===== config.mk =====
export PLATFORM = asap7
export DESIGN_NAME = d_latch_unit_flat
export DESIGN_NICKNAME = d
export VERILOG_FILES = /design/src/rtl/d_latch_unit_if.sv /design/src/rtl/d_latch_unit.sv /design/src/flat_wrapper.sv
export SDC_FILE = /design/constraint.sdc
export NUM_CORES = 1
export LEC_CHECK = 0
export BUFFER_PORTS_ARGS = -buffer_cell BUFx4_ASAP7_75t_R
export CORE_MARGIN = 1
export CORE_UTILIZATION = 47
export CORNER = BC
export DETAILED_ROUTE_END_ITERATION = 8
export PLACE_DENSITY_LB_ADDON = 0.08
export SYNTH_ARGS = -nofsm -noshare
export SYNTH_HDL_FRONTEND = slang
export SYNTH_SLANG_ARGS = --single-unit

===== constraint.sdc =====
# times in ps, capacitances in fF
create_clock -name CLK -period 260 [get_ports CLK]
set_input_delay 13 -clock CLK [delete_from_list [all_inputs] [get_ports CLK]]
set_output_delay 13 -clock CLK [all_outputs]
set_load 10 [all_outputs]

===== src/rtl/d_latch_unit_if.sv =====
// Signal bundle for d_latch_unit: latch gate and data in, stored value and status out.
// The stimulus side uses master; the latch itself uses slave.
interface d_latch_unit_if #(
  parameter int WIDTH = 1,
  parameter int CNT_W = 16
);
  logic             E;
  logic [WIDTH-1:0] D;
  logic [WIDTH-1:0] Q;
  logic             Q_VALID;
  logic             CHG;
  logic [CNT_W-1:0] CAP_CNT;

  modport master (
    output E, D,
    input  Q, Q_VALID, CHG, CAP_CNT
  );

  modport slave (
    input  E, D,
    output Q, Q_VALID, CHG, CAP_CNT
  );
endinterface


===== src/rtl/d_latch_unit.sv =====
// Clocked gated-D latch: captures D on every edge while E is high and holds it otherwise.
// It also reports whether the stored value is valid, whether a capture changed it, and a saturating capture count.
module d_latch_unit #(
  parameter int WIDTH       = 1,
  parameter int TRANSPARENT = 0,
  parameter int CNT_W       = 16
) (
  input  logic           CLK,
  input  logic           RST,
  d_latch_unit_if.slave  bus
);
  localparam logic [CNT_W-1:0] CNT_ONE = {{(CNT_W-1){1'b0}}, 1'b1};
  localparam logic [CNT_W-1:0] CNT_MAX = {CNT_W{1'b1}};

  logic [WIDTH-1:0] r_q;
  logic             r_valid;
  logic             r_chg;
  logic [CNT_W-1:0] r_cnt;
  logic             w_cnt_sat;
  logic             w_pass;

  assign w_cnt_sat = (r_cnt == CNT_MAX);
  assign w_pass    = bus.E & ~RST;

  always_ff @(posedge CLK) begin
    if (RST) begin
      r_q     <= '0;
      r_valid <= 1'b0;
      r_chg   <= 1'b0;
      r_cnt   <= '0;
    end else if (bus.E) begin
      r_q     <= bus.D;
      r_valid <= 1'b1;
      r_chg   <= (bus.D != r_q);
      if (!w_cnt_sat) begin
        r_cnt <= r_cnt + CNT_ONE;
      end
    end else begin
      r_chg <= 1'b0;
    end
  end

  // The transparent variant bypasses the register so D reaches Q in the same cycle.
  generate
    if (TRANSPARENT != 0) begin : g_transparent
      assign bus.Q = w_pass ? bus.D : r_q;
    end else begin : g_registered
      assign bus.Q = r_q;
    end
  endgenerate

  assign bus.Q_VALID = r_valid;
  assign bus.CHG     = r_chg;
  assign bus.CAP_CNT = r_cnt;
endmodule


===== src/flat_wrapper.sv =====
// flat-port wrapper written by rule: the top's interface ports become plain ports
module d_latch_unit_flat 
#(
  parameter int WIDTH       = 1,
  parameter int TRANSPARENT = 0,
  parameter int CNT_W       = 16
)
  (CLK, RST, bus_E, bus_D, bus_Q, bus_Q_VALID, bus_CHG, bus_CAP_CNT);
  d_latch_unit_if #(.WIDTH(WIDTH), .CNT_W(CNT_W)) bus_i ();
  input  logic CLK;
  input  logic RST;
  input wire logic [$bits(bus_i.E)-1:0] bus_E;
  input wire logic [$bits(bus_i.D)-1:0] bus_D;
  output wire logic [$bits(bus_i.Q)-1:0] bus_Q;
  output wire logic [$bits(bus_i.Q_VALID)-1:0] bus_Q_VALID;
  output wire logic [$bits(bus_i.CHG)-1:0] bus_CHG;
  output wire logic [$bits(bus_i.CAP_CNT)-1:0] bus_CAP_CNT;
  assign bus_i.E = bus_E;
  assign bus_i.D = bus_D;
  assign bus_Q = bus_i.Q;
  assign bus_Q_VALID = bus_i.Q_VALID;
  assign bus_CHG = bus_i.CHG;
  assign bus_CAP_CNT = bus_i.CAP_CNT;
  d_latch_unit #(.WIDTH(WIDTH), .TRANSPARENT(TRANSPARENT), .CNT_W(CNT_W)) u_core (.CLK(CLK), .RST(RST), .bus(bus_i));
endmodule

* Word-level counts from Yosys, hierarchy flattened
Cells that the tools add are included.
Operators by class: equal/unequal tests 2, add/subtract/negate cells 1, reduce and logical (&&, ||, !) cells 2, bitwise logic cells 2
Operators by type and width (count):
- 16-bit by 1-bit adder with 16-bit output, second input constant | 1
- 16-bit == test, second input constant | 1
- 1-bit inverter | 2
- 2-bit AND reduction | 1
- 2-bit OR reduction | 1
- 1-bit != test | 1
Storage, ports and cells: word-level logic and storage cells 11, register bits 19, bits of input ports 4

* Depth between registers and ports, before layout
Gate-level depths: netlist of run 1.
word-level depth 3, gate-level depth with buffers 6, mapped depth without buffers 4

* Worst setup path before layout of run 1
No wires, ideal clock.
path kind reg2reg, from register u_core.r_cnt[0] (netlist: u_core.bus.CAP_CNT[0]), to register u_core.r_cnt[11] (netlist: u_core.bus.CAP_CNT[11]), setup time 10.1 ps, path buffers 1, clock period less this slack 187.2 ps, data arrival time 177.1 ps, stages on the path, launching flop included 6, required time 249.9 ps, slack 72.8 ps, path through DFFHQNx1 OR4x2 OR4x1 BUFx6f AO31x2 OA211x2
On the way: word-level cells in the longest chain between the ends 3, elaborated cells between the ends (all ways) 4, classes of those cells add/sub: 1; eq/ne: 1; bitwise: 1; reduce/logical: 1
RTL lines:
- start, declared | line d_latch_unit.sv:18 | logic [CNT_W-1:0] r_cnt;
- start signal, assigned | line d_latch_unit.sv:36 | r_cnt <= r_cnt + CNT_ONE;
- parallel branches: the longest is 3 deep, another holds 16-bit by 1-bit adder with 16-bit output
Parallel ways; which one is timed is not known. A chain may end at the register's enable or synchronous reset.

* Worst setup path in the final report of run 1
from register u_core.r_cnt[0] (netlist: u_core.bus.CAP_CNT[0]), to register u_core.r_cnt[6] (netlist: u_core.bus.CAP_CNT[6])
The elaborated chain is that of the path after synthesis.

==> results of run 1 <==
[cell families after synthesis]
logic type / synth area share (%)
AOI/OAI and AO/OA: 20.1
DFF: 39.2
xor gates and xnor gates: 1.14
and+or+nand+nor: 28.4
buffers and inverters: 11.1
[placed cells by master, fill, tap and decap left out, drive strengths merged]
master	count
BUF	28
INV	24
DFFHQN	19
AND3	10
OR4	8
OA21	7
NOR2	5
OR3	4
AOI211	3
NAND2	3
OA211	3
AND5	3
AO21	3
OR5	2
OAI21	2
NOR3	2
AOI21	2
AO221	2
AND2	1
OR2	1
AO31	1
NAND3	1
XNOR2	1
[cell type report]
type,instances,area share (%)
multi-input cells,64,39.8
flip-flops and latches,19,31.5
repair buffers,24,13.6
well taps,40,6.62
inverters,24,5.96
clock buffers,4,2.57
[per-layer routing]
layer | share of wire (%) | wire (µm) | vias up
M7 | 0 | 0 | -
M6 | 0 | 0 | 0
M5 | 4.2 | 11 | 0
M4 | 5.0 | 13 | 20
M3 | 49 | 128 | 54
M2 | 41 | 108 | 569
M1 | - | - | 434
[timing repair]
item | 4_1_cts | 5_1_grt
endpoints found under the setup margin | 0 | 0
hold buffers | 2 | 0
endpoints found under the hold margin | 5 | 0
[power groups by stage]
stage               Sequential [mW]  Clock (mW)  Combinational [mW]
floorplan                     0.118           0              0.0169
global placement              0.118           0              0.0232
detailed placement            0.118           0              0.0233
CTS                           0.114      0.0794              0.0240
global route                  0.114      0.0825              0.0246
finish                        0.114      0.0784              0.0239
[flip-flops by register name (all words and copies together), names as in the netlist]
signal and cells:
u_core.bus.CHG 1, u_core.bus.Q 1, u_core.bus.CAP_CNT 16, u_core.bus.Q_VALID 1
[stage by stage]
stage / hold slack (ps) / setup WS, ps / area (µm²) / power [mW] / instances
finish: 3.27 / 57.8 / 17.6 / 0.216 / 175
global route: 1.16 / 51.8 / 17.6 / 0.221 / 175
CTS: 2.41 / 59.2 / 17.6 / 0.218 / 175
detailed placement: 31.3 / 55.8 / 17.0 / 0.142 / 169
global placement: 31.5 / 58.3 / 17.0 / 0.142 / 169
floorplan: 12.5 / 72.8 / 14.1 / 0.135 / 112
[worst max-delay path, cell delays in order, from the launching register on]
cell and delay, ps:
DFFHQNx1 53, OR4x2 45, OR4x1 55, AND3x1 25, AOI211x1 12
[synth_stat cells (all sizes together)]
| master | count |
|---|---|
| OA21 | 7 |
| OR5 | 2 |
| DFFHQN | 19 |
| XNOR2 | 1 |
| BUF | 5 |
| AO221 | 2 |
| OAI21 | 2 |
| NAND3 | 1 |
| OR4 | 8 |
| NOR3 | 2 |
| NOR2 | 5 |
| AND2 | 1 |
| AND5 | 3 |
| AND3 | 10 |
| INV | 24 |
| OR2 | 1 |
| AOI21 | 2 |
| AOI211 | 3 |
| AO31 | 1 |
| NAND2 | 3 |
| OR3 | 4 |
| AO21 | 3 |
| OA211 | 3 |
[worst min path at each step]
stage | startpoint | endpoint | slack, ps | cells after the start
3_5_place_dp | RST | u_core.bus.CAP_CNT[6] | 31 | 2
5_1_grt | bus_D | u_core.bus.Q | 1 | 2
3_3_place_gp | RST | u_core.bus.CAP_CNT[6] | 31 | 2
6_report | bus_D | u_core.bus.Q | 3 | 2
4_1_cts | bus_D | u_core.bus.Q | 2 | 2
2_1_floorplan | bus_E | u_core.bus.CHG | 12 | 1
==> run summary, run 1 <==
wire length per cell = 1.49 µm
origin of the critical flop-to-flop path = u_core.bus.CAP_CNT[0]
# rows = 20
Placer Congestion = 0.480
FF-to-FF path depth = 4
Area contributors post-synth = DFFHQNx1 39%, INVx1 7.4%, AND3x1 5.6%, OA21x2 5.1%, OR4x1 5.1%
GR M2 Demand/Resource = 13.2%
Flop pwr share = 52.7%
Synth Cell Area = 14.1 µm²
# IOs = 23
port bufs = 22
Reg2Reg Setup Slack = 58 ps
die area = 56.0 µm²
Starting Density = 48.0%
Final Core Density = 59.8%
Setup crit start = u_core.bus.CAP_CNT[0]
max-cap violation count = 0
CTS tree = done
clk buf depth = 2
outcome = completed
NumNets Final = 140
drt initial violations = 21
top cell type's share of synthesized area = 39.2%
Fillers = 177
Initial DRT Pass Iterations = 2
Sw Ratio = 24.7%
Final Critical Period = 202 ps
maximum VDD drop = 5060 µV
post_cts resized = 0
area leader, netlist = DFFHQNx1
gr ovfl total = 0
# Post-CTS Setup Buffers = 0
RSZ-0062 raised after global routing = no
yosys warns = 1
Leakage = 10.4 nW
count of final setup violators = 0
GRT Overall Usage = 5.95%
GR peak layer = M2
DRC = 0
total negative slack = 0 ps
Syn Area/Cell = 0.126 µm²
Post-Syn Nets = 116
area grow syn2layout = 24.7%
clock latency on the worst-skew pair = 34 ps
Vias/cell = 6.15
Max H-tree Level = 1
post-synthesis sequential area ratio = 39.2%
GR Layer Usage M4 = 1.67%
Register Area = 5.54 µm²
M3 Usage GRT = 11.3%
Clock Pin Slew Worst Setup and Hold Paths = 25 ps
Num CTS Buffers = 3
clock share of power = 36.2%
Core ar. = 29.5 µm²
Final Max Tran Viols = 0
pin count of the biggest net entering global routing = 15
Yosys reg bits = 19
critical path arrival = 227 ps
via count = 1077
Sw Pwr = 0.0535 mW
Die H = 7.48 µm
Sink Count = 19
Crit Path Max Fanout = 11
HP Class = primary input to flip-flop
Setup crit end kind = flip-flop
DRT Wirelength = 261 µm
final worst-path cycle share = 77.8%
Max-slew headroom = 77.7%
Critical Path End = u_core.bus.CAP_CNT[6]
Crit Path Class = flip-flop to flip-flop
Data required, critical path = 285 ps
final hold viol count = 0
r2r endpoint = u_core.bus.CAP_CNT[6]
Ant. Diodes = 0
vias in the first global route = 992
Detail Route Antenna Nets = 0
crit path launch type = flip-flop
Syn Inst Count = 112
first-pass GRT wire length = 435 µm
maximum clock frequency = 4.95 GHz
Cell Pwr Density = 12300 nW/µm²
clk_skew = 2.61 ps
Die X = 7.48 µm
Yosys cell types = 27
combinational share of power = 11.0%
Slew @ Worst Pin = 71.4 ps
fraction of layout cells with a size suffix above 1 = 32.6%
Cell Int Power = 0.163 mW
multi-input combinational cell area = 7.01 µm²
root buf cell = BUFx2
DP Wirelength = 198 µm
Power figures use the tool's default switching activity.
==> run 2, diff against run 1 <==
clock period = 200 ps   (was 260 ps; I/O delays follow)
==> run summary, run 2 (synthesized netlist as in run 1, its figures left out) <==
Final Critical Period = 189 ps
fraction of layout cells with a size suffix above 1 = 38.1%
r2r endpoint = u_core.bus.CAP_CNT[6]
Setup crit end kind = flip-flop
clock latency on the worst-skew pair = 33 ps
# Post-CTS Setup Buffers = 0
Crit Path Max Fanout = 11
critical-path cell list = OR4x2 > OR4x1 > AND3x1 > AOI211x1
area grow syn2layout = 30.9%
DP Wirelength = 209 µm
Starting Density = 48.0%
Placer Congestion = 0.470
FF-to-FF path depth = 4
# hold bufs at CTS = 2
HP Class = primary input to flip-flop
Detail Route Antenna Nets = 0
Hold Path End = u_core.bus.CAP_CNT[6]
Initial DRT Pass Iterations = 2
Leakage = 11.9 nW
total negative slack = 0 ps
port bufs = 22
Vias/cell = 5.93
Slew @ Worst Pin = 69.7 ps
Final Max Tran Viols = 0
Data required, critical path = 224 ps
Clock Pin Slew Worst Setup and Hold Paths = 24 ps
Bufs and invs on worst path = 0
GRT Overall Usage = 6.41%
via count = 1109
gr ovfl total = 0
# IOs = 23
max incr delay on CP = 56 ps
origin of the critical flop-to-flop path = u_core.bus.CAP_CNT[3]
Cell Pwr Density = 13600 nW/µm²
Die H = 7.48 µm
count of final setup violators = 0
Ant. Diodes = 0
Max-slew headroom = 78.2%
Slowest-stage cell, CP = OR4x1
placed insts = 180
wire length per cell = 1.44 µm
Die X = 7.48 µm
cell family with most CP delay = simple AND/OR/NAND/NOR gates
drt initial violations = 19
clk buf depth = 2
Num CTS Buffers = 3
final worst-path cycle share = 94.4%
DRT Wirelength = 269 µm
post-place setup slack = 9.76 ps
most common cell after layout, fill and taps aside = INVx1
Core ar. = 29.5 µm²
Crit Path Class = flip-flop to flip-flop
die area = 56.0 µm²
maximum VDD drop = 5780 µV
# rows = 20
pin count of the biggest net entering global routing = 15
first-pass GRT wire length = 479 µm
DRC = 0
clk_skew = 2.54 ps
max-cap violation count = 0
vias in the first global route = 1141
Sink Count = 19
RSZ-0062 raised after global routing = no
post_cts resized = 0
NumNets Final = 152
design area = 18.5 µm²
Reg2Reg Setup Slack = 11 ps
outcome = completed
placed instance area = 18.0 µm²
Max H-tree Level = 1
root buf cell = BUFx2
fin cells = 187
Worst Hold Launch = RST
Hold Crit Depth = 3
critical path arrival = 213 ps
max FFs per register = 16
most frequent cells in the layout = 24 x INVx1, 22 x BUFx4, 19 x DFFHQNx1
final hold viol count = 0
setup ws final = 11.1 ps
crit path launch type = flip-flop
maximum clock frequency = 5.29 GHz
CTS tree = done
==> run 2: cell count changes in the layout (fill, tap and decap cells not counted), sizes merged <==
cell  previous run  this run
BUF             28        40
==> run 2: cell type report <==
class                   count  area (µm²)
well taps                  40        1.17
repair buffers             36        3.43
flip-flops and latches     19        5.54
multi-input cells          64        7.01
clock buffers               4       0.292
fillers                   172        11.0
inverters                  24        1.05
==> run 2: metrics by stage <==
stage / utilization [%] / power [mW] / hold WS, ps
after CTS: 62.5 / 0.254 / 0.934
final: 62.8 / 0.252 / 1.62
after detailed placement: 61.0 / 0.186 / 28.5
after global placement: 61.0 / 0.186 / 28.4
after global routing: 62.8 / 0.261 / 0.493
after floorplan: - / 0.176 / 9.46
==> run 2: worst reg2reg max path, delay by kind of cell (launching register included) <==
kind / cells / stage delay (ps)
compound gates: 1 / 12
flops: 1 / 43
simple gates: 3 / 125
==> run 2: worst max-delay path by stage <==
stage | from | endpoint | slack [ps] | cells after the start
3_5_place_dp | u_core.bus.CAP_CNT[3] | u_core.bus.CAP_CNT[11] | 10 | 4
5_1_grt | u_core.bus.CAP_CNT[3] | u_core.bus.CAP_CNT[10] | 7 | 4
3_3_place_gp | u_core.bus.CAP_CNT[3] | u_core.bus.CAP_CNT[11] | 11 | 4
6_report | u_core.bus.CAP_CNT[3] | u_core.bus.CAP_CNT[6] | 11 | 4
4_1_cts | u_core.bus.CAP_CNT[11] | u_core.bus.CAP_CNT[0] | 12 | 4
2_1_floorplan | u_core.bus.CAP_CNT[0] | u_core.bus.CAP_CNT[11] | 13 | 5
==> run 2: power breakdown <==
group	switching, mW	internal, mW	total [mW]
sequential	0.00161	0.145	0.147
clock	0.0439	0.0268	0.0707
combinational	0.0208	0.0142	0.0350
total	0.0663	0.186	0.252
==> run 2: routing by layer <==
metal	track usage, %	wire length [µm]	up-vias
M1	-	-	458
M2	12.9	102	570
M3	13.8	137	63
M4	1.89	17	18
M5	2.52	11	0
M6	0	0	0
M7	0	0	-
==> run 3, diff against run 2 <==
clock period = 220 ps   (was 200 ps; I/O delays follow)
==> run summary, run 3 (synthesized netlist as in run 1, its figures left out) <==
DP Wirelength = 205 µm
NumNets Final = 147
wire length per cell = 1.48 µm
Core ar. = 29.5 µm²
via count = 1117
Vias/cell = 6.14
area grow syn2layout = 27.9%
Final Max Tran Viols = 0
drt initial violations = 23
Sw Pwr = 0.0611 mW
DRT Wirelength = 270 µm
Setup crit end kind = flip-flop
multi-input combinational cell area = 7.01 µm²
max-cap violation count = 0
Sink Count = 19
Register Area = 5.54 µm²
Num CTS Buffers = 3
Data required, critical path = 241 ps
pin count of the biggest net entering global routing = 15
Final Core Density = 61.3%
Placer Congestion = 0.492
Starting Density = 48.0%
Crit Path Max Fanout = 11
vias in the first global route = 1056
most frequent cells in the layout = 24 x INVx1, 22 x BUFx4, 19 x DFFHQNx1
Initial DRT Pass Iterations = 3
Die H = 7.48 µm
Max-slew headroom = 77.1%
maximum VDD drop = 5780 µV
final worst-path cycle share = 87.4%
RSZ-0062 raised after global routing = no
port bufs = 22
Final Critical Period = 192 ps
first-pass GRT wire length = 458 µm
final hold viol count = 0
most common cell after layout, fill and taps aside = INVx1
post_cts resized = 0
outcome = completed
total negative slack = 0 ps
Max H-tree Level = 1
Detail Route Antenna Nets = 0
clk_skew = 2.90 ps
Ant. Diodes = 0
critical path arrival = 214 ps
root buf cell = BUFx2
Fillers = 170
combinational share of power = 13.7%
fraction of layout cells with a size suffix above 1 = 35.9%
Cell Int Power = 0.169 mW
# rows = 20
Crit Path Class = flip-flop to flip-flop
maximum clock frequency = 5.20 GHz
# IOs = 23
Die X = 7.48 µm
Slew @ Worst Pin = 73.4 ps
HP Class = primary input to flip-flop
Clock Pin Slew Worst Setup and Hold Paths = 25 ps
Sw Ratio = 26.6%
gr ovfl total = 0
Cell Pwr Density = 12700 nW/µm²
crit path launch type = flip-flop
CTS tree = done
DRC = 0
clk buf depth = 2
clock share of power = 28.3%
count of final setup violators = 0
max FFs per register = 16
die area = 56.0 µm²
clock latency on the worst-skew pair = 34 ps
Leakage = 11.2 nW
GRT Overall Usage = 6.11%
Flop pwr share = 58.0%
run 3: cell types whose count changed in the layout (fill, tap and decap cells not counted):
cell,delta
BUFx3,-4
BUFx2,-1
run 3: cell type report:
| type | instances | share of cell area [%] |
|---|---|---|
| clock buffers | 4 | 1.61 |
| inverters | 24 | 5.81 |
| multi-input cells | 64 | 38.8 |
| flip-flops and latches | 19 | 30.7 |
| well taps | 40 | 6.46 |
| repair buffers | 31 | 16.6 |
run 3: power by group through the flow:
stage               sequential, mW  clock [mW]  combinational, mW
floorplan                    0.140           0             0.0200
global placement             0.139           0             0.0304
detailed placement           0.139           0             0.0307
CTS                          0.133      0.0658             0.0315
global route                 0.134      0.0683             0.0323
finish                       0.133      0.0651             0.0315
run 3: stage by stage:
stage	total power, mW	hold WS (ps)	std cells	area, µm²	worst slack, ps
6_report	0.230	2.34	182	18.1	27.7
5_1_grt	0.234	1.39	182	18.1	23.0
4_1_cts	0.231	2.12	182	18.1	31.0
3_5_place_dp	0.169	29.3	176	17.6	26.5
3_3_place_gp	0.169	29.3	176	17.6	28.9
2_1_floorplan	0.160	10.5	112	14.1	32.8
run 3: what timing repair did:
action,4_1_cts,5_1_grt
hold buffers,2,0
setup buffers,0,0
endpoints found under the hold margin,5,0
run 3: path summary, 6_finish.rpt:
check	from	to	slack [ps]	cells past startpoint
worst max-delay path	u_core.bus.CAP_CNT[7]	u_core.bus.CAP_CNT[0]	28	4
worst min-delay path	RST	u_core.bus.CAP_CNT[6]	2	3
worst max register to register	u_core.bus.CAP_CNT[7]	u_core.bus.CAP_CNT[0]	28	4
worst min register to register	u_core.bus.Q_VALID	u_core.bus.Q_VALID	47	2
run 3: metal layers:
metal	part of all wire, %	GRT usage (%)	vias up	wire length [µm]
M2	41	13.5	594	112
M7	0	0	-	0
M3	49	12.2	57	132
M4	5.9	1.96	18	16
M1	-	-	448	-
M5	3.0	2.15	0	8
M6	0	0	0	0
run 3: critical path: stages (launching register included):
cell and delay [ps]:
DFFHQNx1 47, OR5x1 40, OR4x1 55, AND3x1 24
AOI211x1 12
